`config.mk`:
```
export PLATFORM = ihp-sg13g2
export DESIGN_NAME = p2_grms_qsys_nios2_qsys_grms_oci_dct_packer
export DESIGN_NICKNAME = d
export VERILOG_FILES = /design/src/rtl/p2_grms_qsys_nios2_qsys_grms_oci_dct_packer.sv
export SDC_FILE = /design/constraint.sdc
export NUM_CORES = 1
export LEC_CHECK = 0
export BUFFER_PORTS_ARGS = -buffer_cell sg13g2_buf_4
export CORE_ASPECT_RATIO = 0.75
export CORE_MARGIN = 24
export CORE_UTILIZATION = 52
export CTS_CLUSTER_DIAMETER = 200
export CTS_CLUSTER_SIZE = 4
export DETAILED_ROUTE_END_ITERATION = 8
export PLACE_DENSITY = 0.8
export SLEW_MARGIN = 20
export SYNTH_ARGS = -nofsm -noshare
export SYNTH_HDL_FRONTEND = slang
export SYNTH_SLANG_ARGS = --single-unit
export TNS_END_PERCENT = 10
```
`constraint.sdc`:
```
create_clock -name clk -period 1.1 [get_ports clk]
set_clock_uncertainty 0.2 [all_clocks]
set_input_delay 0.055 -clock clk [delete_from_list [all_inputs] [get_ports clk]]
set_output_delay 0.055 -clock clk [all_outputs]
set_load 0.01 [all_outputs]
```
`src/rtl/p2_grms_qsys_nios2_qsys_grms_oci_dct_packer.sv`:
```
// DCT packer: shifts SYM_W-bit trace symbols into a BUF_W-bit frame and offers it downstream over valid/ready.
// Optional macro DCT_PACKER_TIMEOUT_EN adds an idle counter that auto-flushes a stalled partial frame.
module p2_grms_qsys_nios2_qsys_grms_oci_dct_packer #(
    parameter int SYM_W       = 2,
    parameter int MAX_SYMS    = 15,
    parameter int BUF_W       = SYM_W * MAX_SYMS,
    parameter int TIMEOUT_CYC = 64
) (
    input  logic             clk,
    input  logic             reset,
    input  logic             sym_valid,
    input  logic [SYM_W-1:0] sym_data,
    output logic             sym_ready,
    input  logic             flush,
    output logic [BUF_W-1:0] dct_buffer,
    output logic [3:0]       dct_count,
    output logic             dct_valid,
    input  logic             dct_ready
);

    typedef enum logic {
        FILL = 1'b0,
        HOLD = 1'b1
    } state_t;

    state_t           state_q, state_d;
    logic [BUF_W-1:0] buffer_q, buffer_d;
    logic [3:0]       count_q, count_d;
    logic             valid_q, valid_d;
    logic             accept;
    logic             flush_int;

    assign sym_ready  = (state_q == FILL);
    assign accept     = sym_valid && sym_ready;
    assign dct_buffer = buffer_q;
    assign dct_count  = count_q;
    assign dct_valid  = valid_q;

`ifdef DCT_PACKER_TIMEOUT_EN
    localparam int IDLE_W = $clog2(TIMEOUT_CYC + 1);

    logic [IDLE_W-1:0] idle_q, idle_d;
    logic              idle_hit;

    assign idle_hit = (idle_q == IDLE_W'(TIMEOUT_CYC));

    // Idle time only accrues while a partial frame is waiting; it saturates at the threshold.
    always_comb begin
        idle_d = idle_q;
        if (state_q == HOLD || accept) begin
            idle_d = '0;
        end else if (count_q != 4'd0 && !idle_hit) begin
            idle_d = idle_q + IDLE_W'(1);
        end
    end

    always_ff @(posedge clk) begin
        if (reset) begin
            idle_q <= '0;
        end else begin
            idle_q <= idle_d;
        end
    end

    assign flush_int = flush || idle_hit;
`else
    assign flush_int = flush;
`endif

    always_comb begin
        state_d  = state_q;
        buffer_d = buffer_q;
        count_d  = count_q;
        valid_d  = valid_q;
        case (state_q)
            FILL: begin
                if (accept) begin
                    buffer_d = (buffer_q << SYM_W) | BUF_W'(sym_data);
                    count_d  = count_q + 4'd1;
                end
                // Close on the post-update count so a symbol arriving with flush joins this frame.
                if (count_d == 4'(MAX_SYMS) || (flush_int && count_d != 4'd0)) begin
                    state_d = HOLD;
                    valid_d = 1'b1;
                end
            end
            HOLD: begin
                if (dct_ready) begin
                    state_d  = FILL;
                    buffer_d = '0;
                    count_d  = 4'd0;
                    valid_d  = 1'b0;
                end
            end
            default: begin
                state_d = FILL;
            end
        endcase
    end

    always_ff @(posedge clk) begin
        if (reset) begin
            state_q  <= FILL;
            buffer_q <= '0;
            count_q  <= 4'd0;
            valid_q  <= 1'b0;
        end else begin
            state_q  <= state_d;
            buffer_q <= buffer_d;
            count_q  <= count_d;
            valid_q  <= valid_d;
        end
    end

endmodule
```
==> results.py, run 1 <==
metrics = {
    "outcome": {
        "outcome": "finished with violations",
        "violations": "negative hold slack",
    },
    "timing": {
        "fin_crit_sh": 0.954,
        "slew_violations": 0,
        "finalSetupViolCount": 0,
        "relSlewSlack": 0.939,
        "fmax_mhz": 953,
        "worstMarginPinSlew_ns": 0.152,
        "rsz0062_at_grt": "true",
        "hold_viol_final": 1,
        "drv_fanout": 0,
        "fin_crit_ns": 1.05,
        "whs_ns": -0.0185,
    },
    "layout": {
        "multi_input_area_um2": 860,
        "num-fill-cells": 208,
        "fin_area_um2": 3940,
        "mostFrequentLayoutCell": "buf_4",
        "area_growth_syn_to_layout_pct": 38.8,
        "stdcell_count": 245,
        "postLayoutCoreUtil": 0.766,
        "layout-drive-gt1-share": 0.265,
        "antennaDiodeCount": 0,
        "nets": 250,
        "register_area_um2": 1770,
        "layout_common_cells": "54 x buf_4, 36 x tiehi, 34 x nor2_1",
    },
    "synthesis": {
        "yosys.cell_types.count": 22,
        "synth_compound_area_frac": 0.144,
        "ys_ff_latch": 36,
        "synthSimpleGateAreaFrac": 0.147,
        "syn_area_per_cell_um2": 20.0,
        "synthCells": 142,
        "synth_ff_type": "dfrbpq_1",
        "seq_area_frac_synth": 0.622,
        "synth_xor_area_frac": 0.00512,
        "ys_warn_count": 1,
        "synth_comb_area_leader": "simple AND/OR/NAND/NOR gates",
        "synthMuxAreaShare": 0.00640,
        "syn_area_um2": 2840,
    },
    "floorplan": {
        "taps": 0,
        "chipWidth_um": 133,
        "start_util": 0.552,
        "fp.dieH_um": 112,
        "coreArea_um2": 5140,
        "ios": 43,
        "rows": 16,
        "die_area_um2": 14900,
    },
    "cts": {
        "clock_path_buffers": 2,
        "cts_tree": "done",
        "ctsHtreeMaxLevel": 3,
        "path_clk_slew_ns": 0.04,
        "clock-sinks": 36,
        "clk_latency_ns": 0.22,
        "numCtsBuffers": 9,
        "clock-root-buffer": "buf_4",
    },
    "drt": {
        "wl_per_cell_um": 24.1,
        "drcViolationCount": 0,
        "drtPass1Iterations": 4,
        "dr_wl_metal4_um": 141,
        "top_layer_used": "Metal4",
        "viasPerCell": 5.32,
        "ant_nets": 0,
        "route.metal3.wl_um": 2480,
        "drtIter0Drc": 83,
        "wl_metal2_um": 3290,
        "finalWirelength_um": 5910,
        "via_count": 1303,
    },
    "critical_path": {
        "end_kind": "register",
        "cp.required_ns": 0.99,
        "critPathLaunchType": "register",
        "arrival_ns": 0.94,
        "criticalPathCategory": "register to register",
        "r2r_cells": 5,
        "path_max_fanout": 8,
    },
    "placement": {
        "io_buffers": 42,
        "place_area_um2": 3650,
        "dp_hpwl_um": 4600,
        "dp.cells": 226,
        "place_congestion": 0.507,
    },
    "power_and_ir_drop": {
        "ir_drop_v": 0.00572,
        "p_per_area_nw_per_um2": 662,
        "power.leakage_uw": 0.106,
    },
    "global_route": {
        "antenna_found_initial": 0,
        "grt_max_degree": 9,
        "grt_overflow": 0,
        "grt_use_total": 0.0572,
        "grt_pass1_wl_um": 9110,
        "grt_pass1_vias": 1343,
    },
    "flow_run": {
        "drv_cap": 0,
    },
    "min_path": {
        "min_path_cells": 5,
        "hp-class": "input pin to register",
    },
}
## synthesized netlist by cell type, drive strengths merged, types with 2 or more instances
library cell  count  area share
a22oi            31        0.12
inv               2      0.0038
dfrbpq           36        0.62
o21ai             3      0.0096
nor2b             3       0.012
nand3             4       0.013
nand2             2      0.0051
nand2b            2      0.0064
a21oi             5       0.016
nor2             34       0.087
buf              11       0.068
## registers in the layout (all words and copies together), names as in the netlist
signal      cells
dct_buffer     30
dct_count       4
dct_valid       1
state_q         1
## timing repair
action | 4_1_cts | 5_1_grt
setup endpoints to repair | 0 | 28
setup buffers | 0 | 0
hold buffers | 5 | 1
hold endpoints to repair | 35 | 1
gates resized for setup | 0 | 13
## layout make-up
cell class                 count  share of cell area
sequential                    36               0.450
timing repair buffer          66               0.224
multi-input combinational     92               0.219
tie                           36              0.0664
clock buffer                   9              0.0332
clock inverter                 4             0.00553
inverter                       2             0.00277
## kinds of logic after synthesis
family                    Yosys count
other                               1
buffers and inverters              13
DFF                                36
xor gates and xnor gates            1
and+or+nand+nor                    51
AOI/OAI and AO/OA                  39
muxes                               1
## per-stage QoR
stage	total power (uW)	hold WS, ns	setup WS [ns]	setup TNS [ns]
6_report	2600	-0.0185	0.0511	0
5_1_grt	2690	-0.0000733	-0.0191	-0.0326
4_1_cts	2600	-0.109	0.0117	0
3_5_place_dp	1990	0.0186	0.0276	0
3_3_place_gp	1980	0.0217	0.101	0
2_1_floorplan	1950	-0.0166	0.0568	0
## worst max-delay path, cell delays in order, from the launching register on
cell      delay, ns
dfrbpq_1       0.20
nor2b_2        0.11
buf_4          0.14
buf_8          0.09
a22oi_1        0.09
nor2_1         0.09
## path summary, 6_finish.rpt
| check | from | slack, ns | end |
|---|---|---|---|
| setup / recovery | state_q | 0.05 | dct_buffer[14] |
| hold / removal | dct_ready | -0.02 | dct_valid |
| setup reg to reg | state_q | 0.05 | dct_buffer[14] |
| hold reg to reg | dct_valid | 0.11 | dct_valid |
## metal layers
layer	track usage	vias up
Metal1	-	700
Metal3	0.0934	27
Metal4	0.00219	0
Metal2	0.139	576
Metal5	0	-
## report_power, final
| group | internal (uW) | switching [uW] |
|---|---|---|
| registers | 1790 | 10.4 |
| logic | 86.8 | 106 |
| clock network | 310 | 298 |
| total | 2190 | 414 |
Note: power is estimated with default switching activity, not from simulation.
==> run 2: changes to the inputs <==
--- a/config.mk
+++ b/config.mk
@@ -6,7 +6,6 @@
 export NUM_CORES = 1
 export LEC_CHECK = 0
 export BUFFER_PORTS_ARGS = -buffer_cell sg13g2_buf_4
-export CORE_ASPECT_RATIO = 0.75
 export CORE_MARGIN = 24
 export CORE_UTILIZATION = 52
 export CTS_CLUSTER_DIAMETER = 200
==> results.py, run 2 (same netlist as run 1, synthesis figures left out) <==
metrics = {
    "timing": {
        "fmax_mhz": 967,
        "drv_fanout": 0,
        "fin_setup_tns_ns": 0,
        "finalSetupViolCount": 0,
        "fin_crit_ns": 1.03,
        "relSlewSlack": 0.946,
        "worstMarginPinSlew_ns": 0.134,
        "rsz0062_at_grt": "false",
        "fin_crit_sh": 0.941,
        "whs_ns": -0.00632,
        "slew_violations": 0,
        "hold_viol_final": 1,
    },
    "critical_path": {
        "r2r_slack_ns": 0.07,
        "path_max_fanout": 8,
        "critPathLaunchType": "register",
        "end_kind": "register",
        "arrival_ns": 0.92,
        "crit_chain": "nand2_1, nor2b_2, buf_2, a22oi_1, nor2_1",
        "criticalPathCategory": "register to register",
        "cpMaxStageDelayCell": "dfrbpq_1",
        "cp.required_ns": 0.99,
        "slowest_delay_ns": 0.20,
    },
    "flow_run": {
        "drv_cap": 0,
    },
    "floorplan": {
        "die_area_um2": 14800,
        "chipWidth_um": 122,
        "start_util": 0.568,
        "taps": 0,
        "coreArea_um2": 5000,
        "fp.dieH_um": 122,
        "rows": 18,
        "ios": 43,
    },
    "placement": {
        "place_congestion": 0.500,
        "dp.cells": 229,
        "place_area_um2": 3670,
        "dp_hpwl_um": 4310,
        "io_buffers": 42,
    },
    "layout": {
        "largest_register_ff_count": 30,
        "fin_area_um2": 3970,
        "multi_input_area_um2": 860,
        "postLayoutCoreUtil": 0.794,
        "antennaDiodeCount": 0,
        "area_growth_syn_to_layout_pct": 40.0,
        "num-fill-cells": 194,
        "stdcell_count": 251,
        "mostFrequentLayoutCell": "buf_4",
        "nets": 256,
        "layout_common_cells": "53 x buf_4, 36 x tiehi, 34 x nor2_1",
        "layout-drive-gt1-share": 0.263,
        "register_area_um2": 1770,
    },
    "global_route": {
        "grt_pass1_wl_um": 8600,
        "grt_overflow": 0,
        "grt_use_total": 0.0542,
        "grt_pass1_vias": 1372,
        "grt_max_degree": 9,
        "antenna_found_initial": 0,
    },
    "cts": {
        "clock_path_buffers": 2,
        "clk_latency_ns": 0.22,
        "clock-root-buffer": "buf_4",
        "clock-sinks": 36,
        "cts_tree": "done",
        "numCtsBuffers": 9,
        "ctsHtreeMaxLevel": 3,
        "path_clk_slew_ns": 0.04,
    },
    "power_and_ir_drop": {
        "power.leakage_uw": 0.0953,
        "ir_drop_v": 0.00393,
        "p_total_uw": 2600,
        "p_per_area_nw_per_um2": 656,
    },
    "drt": {
        "ant_nets": 0,
        "drcViolationCount": 0,
        "finalWirelength_um": 5580,
        "viasPerCell": 5.35,
        "drtIter0Drc": 56,
        "via_count": 1344,
        "wl_per_cell_um": 22.2,
        "drtPass1Iterations": 4,
    },
    "outcome": {
        "outcome": "finished with violations",
        "violations": "negative hold slack",
    },
    "min_path": {
        "hp-class": "input pin to register",
    },
}
-- run 2: layout make-up --
class	instances	area share
clock inverter	4	0.00548
multi-input combinational	92	0.217
clock buffer	9	0.0329
sequential	36	0.446
timing repair buffer	72	0.230
tie	36	0.0658
inverter	2	0.00274
-- run 2: what timing repair did --
| item | CTS | global route |
|---|---|---|
| endpoints found under the hold margin | 36 | 1 |
| setup buffers | 0 | 2 |
| hold buffers | 6 | 1 |
| resized for setup | 0 | 11 |
| setup endpoints to repair | 0 | 33 |
-- run 2: path summary, 6_finish.rpt --
path,start,end,cells past startpoint
max,state_q,dct_buffer[13],5
min,dct_ready,dct_valid,5
max reg2reg,state_q,dct_buffer[13],5
min reg2reg,dct_buffer[29],dct_buffer[29],2
-- run 2: critical path: cells and delay by family (launching register included) --
family | cells | cell delay, ns
AO/OA/AOI/OAI | 1 | 0.07
buffers and inverters | 1 | 0.15
flip-flops | 1 | 0.20
AND/OR/NAND/NOR | 3 | 0.28
-- run 2: metal layers --
layer / vias to the layer above / routed length, um / GRT usage
Metal1: 712 / - / -
Metal2: 595 / 3020 / 0.136
Metal3: 35 / 2410 / 0.0861
Metal4: 2 / 145 / 0
Metal5: - / 2 / 0
-- run 2: power by group --
part           switching, uW  internal [uW]
Sequential              11.2           1790
Clock                    300            310
Combinational            102           87.1
Total                    414           2190
-- run 2: per-stage QoR --
step                hold slack (ns)  setup slack (ns)
global route                 0.0127           0.00171
global placement             0.0225            0.0762
CTS                          -0.115           0.00828
detailed placement           0.0299            0.0267
finish                     -0.00632            0.0654
floorplan                   -0.0166            0.0568
